File: config.mk
export PLATFORM = ihp-sg13g2
export DESIGN_NAME = store_ctrl
export DESIGN_NICKNAME = d
export VERILOG_FILES = /design/src/rtl/store_ctrl.sv
export SDC_FILE = /design/constraint.sdc
export NUM_CORES = 1
export LEC_CHECK = 0
export ABC_AREA = 0
export BUFFER_PORTS_ARGS = -buffer_cell sg13g2_buf_4
export CAP_MARGIN = 20
export CORE_ASPECT_RATIO = 1.25
export CORE_MARGIN = 17
export CORE_UTILIZATION = 52
export DETAILED_ROUTE_END_ITERATION = 10
export PLACE_DENSITY = 0.87
export SLEW_MARGIN = 20
export SYNTH_ARGS = -nofsm -noshare
export SYNTH_HDL_FRONTEND = slang
export SYNTH_SLANG_ARGS = --single-unit
File: constraint.sdc
create_clock -name clk -period 3.55 [get_ports clk]
set_clock_uncertainty 0.2 [all_clocks]
set_input_delay 0.71 -clock clk [delete_from_list [all_inputs] [get_ports clk]]
set_output_delay 0.71 -clock clk [all_outputs]
set_load 0.005 [all_outputs]
File: src/rtl/store_ctrl.sv
// store_ctrl: M-stage store issue controller for an SRAM-like data port.
// Formats SB/SH/SW stores into lane-replicated data plus byte strobes, then
// runs a single-outstanding request/response handshake while stalling the
// pipeline.
// Build option: define STORE_ADES_CHECK_EN to trap misaligned SH/SW as an
// address error instead of silently aligning them.

`ifndef EXE_SB_OP
`define EXE_SB_OP 8'b11101000
`endif
`ifndef EXE_SH_OP
`define EXE_SH_OP 8'b11101001
`endif
`ifndef EXE_SW_OP
`define EXE_SW_OP 8'b11101011
`endif

module store_ctrl (
  input  logic        clk,
  input  logic        rst,
  input  logic        mem_validM,
  input  logic        flushM,
  input  logic [7:0]  alucontrolM,
  input  logic [31:0] aluoutM,
  input  logic [31:0] writedataM,
  output logic        data_req,
  output logic        data_wr,
  output logic [1:0]  data_size,
  output logic [31:0] data_addr,
  output logic [31:0] data_wdata,
  output logic [3:0]  data_wstrb,
  input  logic        data_addr_ok,
  input  logic        data_data_ok,
  output logic        adesM,
  output logic [31:0] badvaddrM,
  output logic        store_stall
);

  localparam int unsigned AW = 32;
  localparam int unsigned DW = 32;
  localparam int unsigned SW = 4;

  typedef enum logic [1:0] {
    IDLE = 2'd0,
    REQ  = 2'd1,
    RESP = 2'd2
  } state_t;

  state_t          state;

  logic            is_sb;
  logic            is_sh;
  logic            is_sw;
  logic            is_store;
  logic            misaligned;
  logic            accept;
  logic [1:0]      fmt_size;
  logic [AW-1:0]   fmt_addr;
  logic [DW-1:0]   fmt_wdata;
  logic [SW-1:0]   fmt_wstrb;

  // Store decode and payload formatting from the raw M-stage operands
  always_comb begin
    is_sb      = 1'b0;
    is_sh      = 1'b0;
    is_sw      = 1'b0;
    fmt_size   = 2'd0;
    fmt_addr   = aluoutM;
    fmt_wdata  = writedataM;
    fmt_wstrb  = 4'b0000;
    case (alucontrolM)
      `EXE_SB_OP: begin
        is_sb     = 1'b1;
        fmt_size  = 2'd0;
        fmt_addr  = aluoutM;
        fmt_wdata = {4{writedataM[7:0]}};
        fmt_wstrb = 4'b0001 << aluoutM[1:0];
      end
      `EXE_SH_OP: begin
        is_sh     = 1'b1;
        fmt_size  = 2'd1;
        fmt_addr  = {aluoutM[AW-1:1], 1'b0};
        fmt_wdata = {2{writedataM[15:0]}};
        fmt_wstrb = aluoutM[1] ? 4'b1100 : 4'b0011;
      end
      `EXE_SW_OP: begin
        is_sw     = 1'b1;
        fmt_size  = 2'd2;
        fmt_addr  = {aluoutM[AW-1:2], 2'b00};
        fmt_wdata = writedataM;
        fmt_wstrb = 4'b1111;
      end
      default: begin
        is_sb = 1'b0;
      end
    endcase
    is_store   = is_sb | is_sh | is_sw;
    misaligned = (is_sh & aluoutM[0]) | (is_sw & (aluoutM[1:0] != 2'b00));
  end

`ifdef STORE_ADES_CHECK_EN
  // Misaligned SH/SW raise an address error and are never issued
  always_comb begin
    adesM     = ~rst & (state == IDLE) & mem_validM & misaligned;
    badvaddrM = adesM ? aluoutM : 32'd0;
    accept    = ~rst & (state == IDLE) & mem_validM & ~flushM & is_store & ~misaligned;
  end
`else
  // Without the check, misaligned stores are issued with truncated addresses
  always_comb begin
    adesM     = 1'b0;
    badvaddrM = 32'd0;
    accept    = ~rst & (state == IDLE) & mem_validM & ~flushM & is_store;
  end
`endif

  // Pipeline hold: acceptance cycle, pending request, or waiting for write done
  always_comb begin
    store_stall = ~rst & (accept | (state == REQ) | ((state == RESP) & ~data_data_ok));
  end

  // Handshake FSM with registered request payload
  always_ff @(posedge clk) begin
    if (rst) begin
      state      <= IDLE;
      data_req   <= 1'b0;
      data_wr    <= 1'b0;
      data_size  <= 2'd0;
      data_addr  <= 32'd0;
      data_wdata <= 32'd0;
      data_wstrb <= 4'd0;
    end else begin
      case (state)
        IDLE: begin
          if (accept) begin
            state      <= REQ;
            data_req   <= 1'b1;
            data_wr    <= 1'b1;
            data_size  <= fmt_size;
            data_addr  <= fmt_addr;
            data_wdata <= fmt_wdata;
            data_wstrb <= fmt_wstrb;
          end
        end
        REQ: begin
          // An accepted request is committed even if a flush arrives with it
          if (data_addr_ok) begin
            data_req <= 1'b0;
            data_wr  <= 1'b0;
            state    <= data_data_ok ? IDLE : RESP;
          end else if (flushM) begin
            data_req <= 1'b0;
            data_wr  <= 1'b0;
            state    <= IDLE;
          end
        end
        RESP: begin
          if (data_data_ok) begin
            state <= IDLE;
          end
        end
        default: begin
          state    <= IDLE;
          data_req <= 1'b0;
          data_wr  <= 1'b0;
        end
      endcase
    end
  end

endmodule

File: ihp-sg13g2_excerpts/config.mk
# Excerpt of ihp-sg13g2/config.mk
# A value set with ?= is a default, which the design's own settings replace.
export DONT_USE_CELLS += \
sg13g2_lgcp_1 \
sg13g2_sighold \
sg13g2_slgcp_1 \
sg13g2_dfrbp_2
export IO_PLACER_V ?= Metal2
export IO_PLACER_H ?= Metal3
export CORE_MARGIN ?= 17.5
export PLACE_DENSITY ?= 0.65
export MIN_ROUTING_LAYER    ?= Metal2
export MAX_ROUTING_LAYER    ?= Metal5
File: ihp-sg13g2_excerpts/tech.lef
# Excerpt of ihp-sg13g2/lef/sg13g2_tech.lef
LAYER Metal2
  TYPE ROUTING ;
  DIRECTION VERTICAL ;
  PITCH 0.48 ;
  WIDTH 0.20 ;
END Metal2
LAYER Metal3
  TYPE ROUTING ;
  DIRECTION HORIZONTAL ;
  PITCH 0.42 ;
  WIDTH 0.20 ;
END Metal3
LAYER Metal4
  TYPE ROUTING ;
  DIRECTION VERTICAL ;
  PITCH 0.48 ;
  WIDTH 0.20 ;
END Metal4
LAYER Metal5
  TYPE ROUTING ;
  DIRECTION HORIZONTAL ;
  PITCH 0.42 ;
  WIDTH 0.20 ;
END Metal5
# Excerpt of ihp-sg13g2/lef/sg13g2_stdcell.lef
SITE CoreSite
  CLASS CORE ;
  SIZE 0.48 BY 3.78 ;
END CoreSite
File: ihp-sg13g2_excerpts/setRC.tcl
# Excerpt of ihp-sg13g2/setRC.tcl
# Resistance in kohm and capacitance in pF, per um of wire. Final timing uses extracted values instead.
set_layer_rc -layer Metal2 -resistance 2.53519E-03 -capacitance 1.69121E-04
set_layer_rc -layer Metal3 -resistance 1.54329E-03 -capacitance 1.82832E-04
set_layer_rc -layer Metal4 -resistance 6.31424E-04 -capacitance 1.66454E-04
set_layer_rc -layer Metal5 -resistance 6.84051E-04 -capacitance 8.57431E-05
set_wire_rc -signal -resistance 2.07259E-03 -capacitance 1.73072E-04
set_wire_rc -clock -resistance 2.48603E-03 -capacitance 1.44812E-04
File: ihp-sg13g2_excerpts/cells.lib
/* An excerpt, not the whole library; the values are those that the flow read. It holds, for a
   selection of cell families, the type with the most instances after synthesis of the first run.
   Some cells of the worst setup path after synthesis of the first run are included. Delay tables
   are given for some arcs of that path. The other tables are samples, cut to their first index
   points. Other cells, attributes and tables are omitted. */
/* ihp-sg13g2/lib/sg13g2_stdcell_typ_1p20V_25C.lib */
library (sg13g2_stdcell_typ_1p20V_25C) {
  delay_model : table_lookup;
  capacitive_load_unit (1,pf);
  leakage_power_unit : "1pW";
  time_unit : "1ns";
  voltage_unit : "1V";
  nom_temperature : 25;
  nom_voltage : 1.2;
  operating_conditions (sg13g2_stdcell_typ_1p20V_25C) {
    process : 1;
    temperature : 25;
    voltage : 1.2;
  }
  power_lut_template (POWER_7x7ds1) {
    variable_1 : input_transition_time;
    variable_2 : total_output_net_capacitance;
  }
  lu_table_template (TIMING_DELAY_7x7ds1) {
    variable_1 : input_net_transition;
    variable_2 : total_output_net_capacitance;
  }
  power_lut_template (passive_POWER_7x1ds1) {
    variable_1 : input_transition_time;
  }
  cell (sg13g2_a21oi_1) {
    area : 9.072;
    cell_leakage_power : 114.477;
    pin (Y) {
      direction : "output";
      function : "!((A1*A2)+B1)";
    }
    pin (A1) {
      direction : "input";
      capacitance : 0.00301392;
    }
    pin (A2) {
      direction : "input";
      capacitance : 0.00304949;
    }
    pin (B1) {
      direction : "input";
      capacitance : 0.00287829;
    }
  }
  cell (sg13g2_buf_1) {
    area : 7.2576;
    cell_leakage_power : 110.317;
    pin (X) {
      direction : "output";
      function : "A";
    }
    pin (A) {
      direction : "input";
      capacitance : 0.00226339;
    }
  }
  cell (sg13g2_buf_2) {
    area : 9.072;
    pin (X) {
      direction : "output";
      function : "A";
      timing () {
        related_pin : "A";
        timing_sense : positive_unate;
        timing_type : combinational;
        cell_fall (TIMING_DELAY_7x7ds1) {
          index_1 ("0.0186, 0.0966, 0.174, 0.3294, 0.6408, 1.263, 2.5074");
          index_2 ("0.001, 0.0468, 0.078, 0.1296, 0.216, 0.36, 0.6");
          values ( \
            "0.0610477, 0.122568, 0.157706, 0.215185, 0.311077, 0.470558, 0.736255", \
            "0.0973287, 0.160149, 0.195372, 0.252816, 0.348678, 0.508213, 0.773823", \
            "0.121182, 0.185907, 0.221283, 0.278717, 0.374545, 0.533945, 0.799671", \
            "0.154834, 0.224317, 0.259635, 0.317004, 0.4127, 0.572011, 0.837483", \
            "0.200369, 0.278554, 0.314848, 0.371552, 0.466412, 0.625818, 0.890958", \
            "0.25536, 0.348347, 0.386094, 0.442896, 0.537948, 0.696205, 0.961124", \
            "0.323575, 0.436744, 0.478766, 0.539276, 0.635419, 0.794093, 1.05872" \
          );
        }
      }
    }
    pin (A) {
      direction : "input";
      capacitance : 0.00261926;
    }
  }
  cell (sg13g2_dfrbpq_1) {
    area : 48.9888;
    cell_leakage_power : 510.516;
    pin (Q) {
      direction : "output";
      function : "IQ";
    }
    pin (CLK) {
      direction : "input";
      capacitance : 0.00276968;
      internal_power () {
        rise_power (passive_POWER_7x1ds1) {
          index_1 ("0.0186, 0.0966, 0.174");
          values ( \
            "0.0110468, 0.0106605, 0.0106869" \
          );
        }
      }
    }
    pin (D) {
      direction : "input";
      capacitance : 0.00141962;
    }
    pin (RESET_B) {
      direction : "input";
      capacitance : 0.00508666;
    }
    ff (IQ,IQN) {
      clear : "RESET_B'";
      clocked_on : "CLK";
      next_state : "D";
    }
  }
  cell (sg13g2_inv_1) {
    area : 5.4432;
    cell_leakage_power : 63.0032;
    pin (Y) {
      direction : "output";
      function : "!(A)";
    }
    pin (A) {
      direction : "input";
      capacitance : 0.00286745;
    }
  }
  cell (sg13g2_nand2_1) {
    area : 7.2576;
    cell_leakage_power : 81.2456;
    pin (Y) {
      direction : "output";
      function : "!(A*B)";
      internal_power () {
        related_pin : "B";
        rise_power (POWER_7x7ds1) {
          index_1 ("0.0186, 0.0966, 0.174");
          index_2 ("0.001, 0.0234");
          values ( \
            "0.00191815, 0.00206323", \
            "0.00176814, 0.00192937", \
            "0.00188254, 0.00186873" \
          );
        }
      }
    }
    pin (A) {
      direction : "input";
      capacitance : 0.00288593;
    }
    pin (B) {
      direction : "input";
      capacitance : 0.00297812;
    }
  }
  cell (sg13g2_or2_1) {
    area : 9.072;
    pin (X) {
      direction : "output";
      function : "(A+B)";
      timing () {
        related_pin : "B";
        timing_sense : positive_unate;
        timing_type : combinational;
        cell_fall (TIMING_DELAY_7x7ds1) {
          index_1 ("0.0186, 0.0966, 0.174, 0.3294, 0.6408, 1.263, 2.5074");
          index_2 ("0.001, 0.0234, 0.039, 0.0648, 0.108, 0.18, 0.3");
          values ( \
            "0.0860163, 0.150795, 0.186651, 0.244755, 0.340859, 0.500857, 0.767174", \
            "0.117977, 0.183621, 0.219802, 0.277703, 0.373874, 0.533891, 0.800031", \
            "0.140645, 0.207804, 0.244218, 0.302437, 0.398807, 0.558768, 0.825166", \
            "0.173712, 0.24389, 0.280525, 0.338969, 0.435678, 0.595908, 0.862273", \
            "0.219241, 0.296161, 0.333912, 0.39195, 0.488291, 0.648049, 0.914875", \
            "0.278542, 0.368128, 0.406942, 0.465618, 0.561354, 0.720658, 0.987016", \
            "0.355177, 0.464747, 0.507278, 0.568846, 0.667107, 0.827075, 1.09223" \
          );
        }
      }
    }
    pin (A) {
      direction : "input";
      capacitance : 0.00246875;
    }
    pin (B) {
      direction : "input";
      capacitance : 0.00229712;
    }
  }
}
Word-level counts from Yosys, hierarchy flattened
Index checks and enable logic that the tools add are counted.
- bits in registers: 73
- latch bits: 0
- memory bits (writable): 0
- memory bits (read-only): 0
- bits of input ports: 78
- output and inout port bits: 106
- word-level logic and storage cells: 51
- memories kept: 0
- add/sub/neg operators: 0
- multiply operators: 0
- divide/modulo/power cells: 0
- magnitude comparators: 0
- equal/unequal tests: 8
- shifts and indexed selects: 1
- mux-type cells: 18
- bitwise operators: 14
- reductions and logical operators: 4
- operator list (operator ; count):
    $pmux 32 s2 ; 1
    $eq 8x8->1 const B ; 3
    $pmux 4 s3 ; 1
    $mux 2 ; 5
    $pmux 2 s2 ; 2
    $and 1x1->1 ; 6
    $mux 1 ; 6
    $pmux 2 s3 ; 1
    $reduce_and 3->1 ; 2
    $mux 4 ; 1
    $ne 2x2->1 const B ; 2
    $not 1->1 ; 4
    $or 1x1->1 ; 4
    $shl 1x2->4 const A ; 1
    $ne 3x3->1 const B ; 1
    $pmux 1 s3 ; 1
    $eq 2x1->1 const B ; 1
    $eq 2x2->1 const B ; 1
    $logic_not 2->1 ; 1
    $reduce_and 2->1 ; 1

Depth between registers and ports, before layout
Gate-level depths: netlist of the first run.
- depth in word-level cells: 8
- depth in mapped cells: 8
- gate-level depth less buffers: 5

Worst setup path after synthesis of the first run
OpenSTA, ideal clock, no wires.
- kind: input-to-output
- start point: input rst
- end point: output store_stall
- arrival: 1.343 ns
- required time: 2.640 ns
- path slack: 1.297 ns
- stages: 6
- path buffers: 2
- cells stage by stage: or2_1 -> nor4_2 -> nand3_1 -> buf_2 -> buf_2 -> a21oi_1
- cells in the longest elaborated chain, start to end: 8
- ends and longest elaborated chain (what ; RTL line ; RTL):
    start, declared ; 20 ; input logic rst,
    $not 1->1 * ; 113, 119 ;
    $and 1x1->1 (4 in series) ; 113 ; accept = ~rst & (state == IDLE) & mem_validM & ~flushM & is_store;
    $or 1x1->1 (2 in series) ; 119 ; store_stall = ~rst & (accept | (state == REQ) | ((state == RESP) & ~data_data_ok));
    $and 1x1->1 * ; 119 ;
    end, declared ; 36 ; output logic store_stall
Mark *: on every way between the ends. The rest lies on a longest branch, timed or not.

Final worst setup path of the first run
- start point: input alucontrolM[2]
- end point: output store_stall
- cells in the longest elaborated chain, start to end: 8
- elaborated cells between the ends (all ways): 12
- classes of those cells: eq/ne: 3; mux: 3; bitwise: 6
- ends and longest elaborated chain (what ; RTL line ; RTL):
    start, declared ; 23 ; input logic [7:0] alucontrolM,
    $eq 8x8->1 ; 71 ; case (alucontrolM)
    $mux 1 ; 71 ;
    $or 1x1->1 ; 97 ; is_store = is_sb | is_sh | is_sw;
    $or 1x1->1 * ; 97 ;
    $and 1x1->1 * ; 113 ;
    $or 1x1->1 * (2 in series) ; 119 ;
    $and 1x1->1 * ; 119 ;
Marked as above.

Cells and area after synthesis of the first run, for the excerpt's cell types
- instances and area (cell type ; count ; area (um^2)):
    nand2_1 ; 94 ; 682.2
    dfrbpq_1 ; 73 ; 3576.2
    a21oi_1 ; 66 ; 598.8
    buf_1 ; 50 ; 362.9
    inv_1 ; 29 ; 157.9
    buf_2 ; 10 ; 90.7
    or2_1 ; 2 ; 18.1
    types not in the excerpt (21) ; 87 ; 1030.5
    all cells ; 411 ; 6517.2

Cell delays on the worst setup path before layout of the first run
OpenSTA, ideal clock, no wires.
- kind: input-to-output
- arrival at the input port: 0.7100 ns
- arcs (cell type ; pins ; transitions ; input transition (ns) ; load capacitance (pF) ; arc delay (ns)):
    or2_1 ; B->X ; fall->fall ; 0.0000 ; 0.0082 ; 0.0990
    nor4_2 ; D->Y ; fall->rise ; 0.0430 ; 0.0083 ; 0.1140
    nand3_1 ; C->Y ; rise->fall ; 0.1321 ; 0.0026 ; 0.1009
    buf_2 ; A->X ; fall->fall ; 0.0646 ; 0.0228 ; 0.1120
    buf_2 ; A->X ; fall->fall ; 0.0483 ; 0.0298 ; 0.1138
    a21oi_1 ; A2->Y ; fall->rise ; 0.0579 ; 0.0050 ; 0.0931
- arrival: 1.3428 ns
- required time: 2.6400 ns
- path slack: 1.2972 ns

==> summary.md, run 1 <==
| Metric | Value |
|---|---|
| Die height | `roughly 160 um` |
| Syn avg cell area | `~16 um2` |
| Final Cell Area | `0.00959 mm2` |
| DP HPWL | `between 10 and 15 mm` |
| Initial antenna violation count | `0` |
| CTS resizes | `0` |
| CTS root buffer | `buf_4` |
| CP required | `2640 ps` |
| Clock buffer count from CTS | `17` |
| Clock transition at path regs | `approximately 30 ps` |
| Arrival @ worst endpoint | `~1700 ps` |
| Post-synthesis register bit count | `73` |
| Critical path's slowest cell | `nand3_1` |
| Buffers and inverters on the worst path | `2` |
| Post-synthesis sequential area ratio | `about 55%` |
| Share of layout cells above drive strength 1 | `25.8%` |
| Core area | `between 0.01 and 0.015 mm2` |
| Library cells used by synthesis | `28` |
| Most frequent cells in the layout | `buf_4, nand2_1, dfrbpq_1, tiehi, a21oi_1` |
| Slew headroom | `86.8%` |
| Routed WL | `16.3 mm` |
| Leak | `about 230 nW` |
| Status | `finished with violations` |
| Fin crit period | `around 2600 ps` |
| CTS max path bufs | `2` |
| Worst slack, placed | `slightly below 1000 ps` |
| CP top delay family | `simple AND/OR/NAND/NOR gates` |
| Total GRT Usage | `around a tenth` |
| RePlAce Congestion | `just over 0.6` |
| Synth area leaders | `dfrbpq_1, nand2_1, a21oi_1` |
| Wire per inst | `around 25 um` |
| # H-tree levels | `4` |
| Nature of the critical path startpoint | `input pin` |
| Final Hold Vio Count | `0` |
| Via-to-Cell Ratio | `5.07` |
| DIE AREA | `around 0.021 mm2` |
| Worst-path fanout max | `8` |
| Die X | `134 um` |
| Hold WC Path Type | `reg -> reg` |
| Setup ws final | `950 ps` |
| Grt ovf | `0` |
| Reg-to-reg slack, setup | `~1700 ps` |
| Synth top area share | `a little over half` |
| Tot Pwr | `between 0.0015 and 0.002 W` |
| Slew Limit Fails | `0` |
| Post-CTS Setup Inserts | `0` |
| Synthesis Warnings | `1` |
| Mapped Area | `0.00652 mm2` |
| Drt pass-1 iters | `4` |
| Max-cap violations | `0` |
| ANT cells | `0` |
| Ports | `184` |
| Row count | `32` |
| Vias post-DR | `3,348` |
| TNS Setup | `0 ps` |
| # port buffers | `150` |
| Number of remaining DRC errors | `0` |
| Num Clock Sinks | `73` |
| PD cells | `~180 mW/mm2` |
| Crit path largest cell delay | `roughly 340 ps` |
| Failing checks | `fanout limit` |
| Most used cell, CP | `buf_4` |
| Number of global-route vias before repair | `3,520` |
| Max-fanout violation count | `1` |
| Clock Latency Late Sink | `320 ps` |
| Final period utilization | `roughly 73%` |
| Routed Antenna Nets | `0` |
| Commonest non-fill, non-tap cell in the layout | `buf_4` |
| Worst path cell trace | `buf_4 > nand2b_1 > nor3_2 > nand3_1 > a21oi_1 > buf_4` |
| Nets | `~730` |
| Setup violations, final | `0` |
| Tap Count | `0` |
| Initial Util | `approximately 54%` |
| Setup CP Type | `in -> out` |
| Post-Syn Instances | `between 400 and 500` |
| DP Area | `roughly 0.0092 mm2` |
| Hold buffer count at cts | `0` |
| First-pass GRT wire length | `25.1 mm` |
| Unrepaired setup endpoints after global routing | `false` |
| Pin count of the biggest net entering global routing | `17` |
| Initial drt markers | `199` |
| Area grow syn2layout | `47.1%` |
| Critical path capture point type | `output pin` |
| CTS tree | `built` |
| Worst slew pin tran | `between 300 and 400 ps` |
| VDD IR-drop max | `about 2.7 mV` |
| Filler cells | `roughly 520` |
| Achievable Freq | `385 MHz` |
| Post-synth top area cell | `dfrbpq_1` |
[final timing paths]
path,from,to,cells after the start
min,data_addr[15],data_addr[15],2
min reg2reg,data_addr[15],data_addr[15],2
max reg2reg,state[1],data_wdata[16],7
max,alucontrolM[2],store_stall,6
[power breakdown]
group / switching (W) / internal [W] / total, W
clock: 0.000220 / 0.000345 / 0.000565
sequential: 0.000000366 / 0.00111 / 0.00111
combinational: 0.0000442 / 0.0000478 / 0.0000921
[stage by stage]
step           std cells  util (%)  hold WS, ps
2_1_floorplan        515         -         69.2
3_3_place_gp         636      75.8         84.6
3_5_place_dp         636      75.8         88.0
4_1_cts              660      79.4         98.4
5_1_grt              660      79.4          110
6_report             660      79.4         97.2
[logic make-up (layout without fill, tap and decap cells)]
logic type | after synthesis | count (layout) | share of synthesized area, %
AO/OA/AOI/OAI | 118 | 118 | 18.9
buffers and inverters | 94 | 239 | 10.9
flip-flops | 73 | 73 | 54.9
other | 2 | 106 | 0.223
AND/OR/NAND/NOR | 124 | 124 | 15.1
[Yosys cell counts]
cell / number
tielo: 1
buf_8: 3
nand2_1: 94
buf_4: 2
tiehi: 1
o21ai_1: 18
and3_1: 1
or3_1: 1
inv_1: 29
buf_1: 50
nor2_2: 1
nor3_1: 3
a22oi_1: 2
a21oi_1: 66
nand3_1: 6
nand2b_1: 2
nor2_1: 5
nor4_2: 1
or4_1: 1
or2_1: 2
nor2b_1: 3
a221oi_1: 24
and2_1: 2
a21o_1: 8
buf_2: 10
nor3_2: 1
dfrbpq_1: 73
nand4_1: 1
[state kept, by name (all words and copies together), names as in the netlist]
signal,count
data_wstrb,4
data_wr,1
state,2
data_wdata,32
data_addr,32
data_size,2
[per-layer routing]
metal | track usage [%] | vias to the layer above | wire length, um
Metal5 | 0 | - | 0
Metal1 | - | 1797 | -
Metal3 | 15.1 | 80 | 6810
Metal2 | 28.2 | 1471 | 8870
Metal4 | 0.338 | 0 | 602
[cell type report]
| cell class | instances | area [um2] | share of cell area [%] |
|---|---|---|---|
| Tie cell | 106 | 769 | 8.02 |
| Timing Repair Buffer | 186 | 2440 | 25.4 |
| Clock inverter | 7 | 38.1 | 0.397 |
| Clock buffer | 17 | 392 | 4.09 |
| Sequential cell | 73 | 3580 | 37.3 |
| Multi-Input combinational cell | 242 | 2220 | 23.1 |
| Inverter | 29 | 158 | 1.65 |
[worst reg2reg max path, stage delays in order (launching register included)]
cell      delay, ps
dfrbpq_1        210
or2_1           150
nor4_2          140
nand3_1         330
buf_1           190
buf_1           150
buf_1           160
a221oi_1        190
Power figures use the tool's default switching activity.
==> inputs of run 2 (changes only) <==
ABC_AREA = 1   (was 0)
CORE_UTILIZATION = 44   (was 52)
PLACE_DENSITY = 0.79   (was 0.87)
clock period = 2.1 ns   (was 3.55 ns; I/O delays follow)
==> run 2 against run 1 <==
Net effect: the flow still finishes with violations (fanout limit); wire length shrank 0.60%; critical path depth is 3 higher; count of clock-buffer cells in the layout unchanged; setup slack lost 680 ps; final area rose by 0.11%; register-to-register slack worse by 1100 ps; combinational power grew 79%; largest cell class unchanged; critical path type unchanged; worst hold slack worse by 9.3 ps; global-route usage shrank 1.3 points; sequential cell count stayed put; non-clock buffer count rose by 3; die area is 13% higher; highest routed layer unchanged.
==> summary.md, run 2 <==
| Metric | Value |
|---|---|
| Slew Limit Fails | `0` |
| Setup CP Type | `in -> out` |
| Max-cap violations | `0` |
| VDD IR-drop max | `between 4 and 5 mV` |
| Library cells used by synthesis | `26` |
| Tot Pwr | `around 0.0030 W` |
| Number of remaining DRC errors | `0` |
| # H-tree levels | `4` |
| Worst slack, placed | `217 ps` |
| Fin crit period | `about 1800 ps` |
| DIE AREA | `~0.024 mm2` |
| Filler cells | `~730` |
| Post-Syn Instances | `411` |
| Total GRT Usage | `under 10%` |
| Status | `finished with violations` |
| Post-synthesis sequential area ratio | `a little under three fifths` |
| Failing checks | `fanout limit` |
| Area grow syn2layout | `48.6%` |
| Post-synthesis register bit count | `between 70 and 80` |
| Slew headroom | `89.8%` |
| CP required | `~1500 ps` |
| Synth area leaders | `dfrbpq_1, a21oi_1, o21ai_1` |
| Clock Latency Late Sink | `approximately 330 ps` |
| CTS max path bufs | `2` |
| ANT cells | `0` |
| Vias post-DR | `around 3,300` |
| Synthesis Warnings | `1` |
| Final Hold Vio Count | `0` |
| Routed WL | `approximately 16 mm` |
| DP HPWL | `between 10 and 15 mm` |
| Leak | `about 360 nW` |
| Routed Antenna Nets | `0` |
| TNS Setup | `0 ps` |
| Number of global-route vias before repair | `around 3,500` |
| Internal power | `roughly 0.0026 W` |
| Num Clock Sinks | `73` |
| Setup violations, final | `0` |
| Worst-path fanout max | `5` |
| Syn avg cell area | `about 16 um2` |
| Ports | `~180` |
| Core area | `0.0143 mm2` |
| Initial drt markers | `around 170` |
| Achievable Freq | `about 550 MHz` |
| Setup ws final | `267 ps` |
| Area of the multi-input gates | `between 0.002 and 0.0025 mm2` |
| Drt pass-1 iters | `4` |
| RePlAce Congestion | `about 0.59` |
| CTS root buffer | `buf_4` |
| Most used DFF post-synth | `dfrbpq_1` |
| Nature of the critical path startpoint | `input pin` |
| Synth top area share | `between 50% and 60%` |
| Initial antenna violation count | `0` |
| Pin count of the biggest net entering global routing | `17` |
| Clock network fraction of design power | `31.8%` |
| Commonest cells post-synth | `a21oi_1, dfrbpq_1, o21ai_1, inv_1, buf_1` |
| Top flop regs | `data_addr (32), data_wdata (32), data_wstrb (4)` |
| # port buffers | `150` |
| Wire per inst | `24.3 um` |
| Arrival @ worst endpoint | `roughly 1200 ps` |
| PD cells | `313 mW/mm2` |
| Clock buffer count from CTS | `17` |
| Critical path capture point type | `output pin` |
| Initial Util | `between 40% and 50%` |
| Sw power | `roughly 0.00045 W` |
| Share of layout cells above drive strength 1 | `between 20% and 30%` |
| Dominant cell by count in the synthesized netlist | `a21oi_1` |
| Unrepaired setup endpoints after global routing | `false` |
| Die height | `roughly 170 um` |
| Tap Count | `0` |
| Row count | `35` |
| Commonest non-fill, non-tap cell in the layout | `buf_4` |
| Grt ovf | `0` |
| CTS tree | `built` |
| Mapped Area | `approximately 0.0065 mm2` |
| Hold buffer count at cts | `0` |
| First-pass GRT wire length | `between 20 and 25 mm` |
| Worst slew pin tran | `roughly 260 ps` |
| Final period utilization | `87.3%` |
| Register area | `0.00358 mm2` |
| Seq pwr share | `around 63%` |
| Max-fanout violation count | `1` |
| Post-CTS Setup Inserts | `0` |
| Logic pwr share | `5.5%` |
| Post-synth top area cell | `dfrbpq_1` |
| Sw frac | `15.0%` |
| Via-to-Cell Ratio | `between 4 and 5` |
| Nets | `740` |
| Clock transition at path regs | `approximately 30 ps` |
| Die X | `around 140 um` |
| CTS resizes | `0` |
| Hold WC Path Type | `in -> reg` |
| Most frequent cells in the layout | `buf_4, a21oi_1, dfrbpq_1, tiehi, o21ai_1` |
==> run 2: changes by cell type in the layout (fill, tap and decap cells not counted), sizes merged, moves of 2 or more <==
cell	previous run	this run
a21o	8	0
a21oi	66	87
a221oi	24	6
buf	203	206
inv	36	58
nand2	94	20
nor2	6	19
o21ai	18	67
or2	2	0
==> run 2: worst paths after layout <==
kind	cells after the start	startpoint	endpoint	slack, ps
max	9	alucontrolM[4]	store_stall	270
min	3	aluoutM[21]	data_addr[21]	90
min reg2reg	2	data_addr[21]	data_addr[21]	90
max reg2reg	9	state[0]	data_wdata[29]	570
==> run 2: cell type report <==
type | instances | area share (%)
tie cells | 106 | 8.02
multi-input cells | 224 | 21.3
repair buffers | 189 | 26.0
flip-flops and latches | 73 | 37.3
clock buffers | 17 | 4.08
clock inverters | 7 | 0.397
inverters | 51 | 2.93
==> run 2: routing by layer <==
metal / GRT usage, % / wire [um] / up-vias
Metal1: - / - / 1801
Metal2: 23.0 / 8670 / 1456
Metal3: 14.8 / 7130 / 60
Metal4: 0 / 388 / 0
Metal5: 0 / 0 / -
==> run 2: critical path: stages <==
cell,delay (ps)
buf_4,60
inv_1,30
nand2_1,50
nor2_2,110
nand3_1,160
nand2_1,70
nand2_2,90
a21oi_1,110
buf_4,120
==> run 2: cell families (layout without fill, tap and decap cells) <==
logic type / Yosys count / count (layout) / share of synthesized area [%]
AO/OA/AOI/OAI: 162 / 162 / 23.4
buffers and inverters: 112 / 264 / 12.8
flip-flops: 73 / 73 / 55.4
other: 2 / 106 / 0.225
AND/OR/NAND/NOR: 62 / 62 / 8.26
==> run 2: metrics by stage <==
stage	area (um2)	utilization [%]	instances	hold slack, ps
finish	9600	67.2	667	87.9
CTS	9600	67.2	667	71.4
global placement	9170	64.2	643	77.8
global route	9600	67.2	667	70.3
detailed placement	9170	64.2	643	82.0
floorplan	7220	-	515	73.5
==> run 2: power groups by stage <==
| stage | logic [W] | registers [W] | clock network (W) |
|---|---|---|---|
| after floorplan | 0.0000699 | 0.00190 | 0 |
| after global placement | 0.000156 | 0.00190 | 0 |
| after detailed placement | 0.000158 | 0.00190 | 0 |
| after CTS | 0.000159 | 0.00188 | 0.000979 |
| after global routing | 0.000181 | 0.00188 | 0.00103 |
| final | 0.000165 | 0.00188 | 0.000955 |
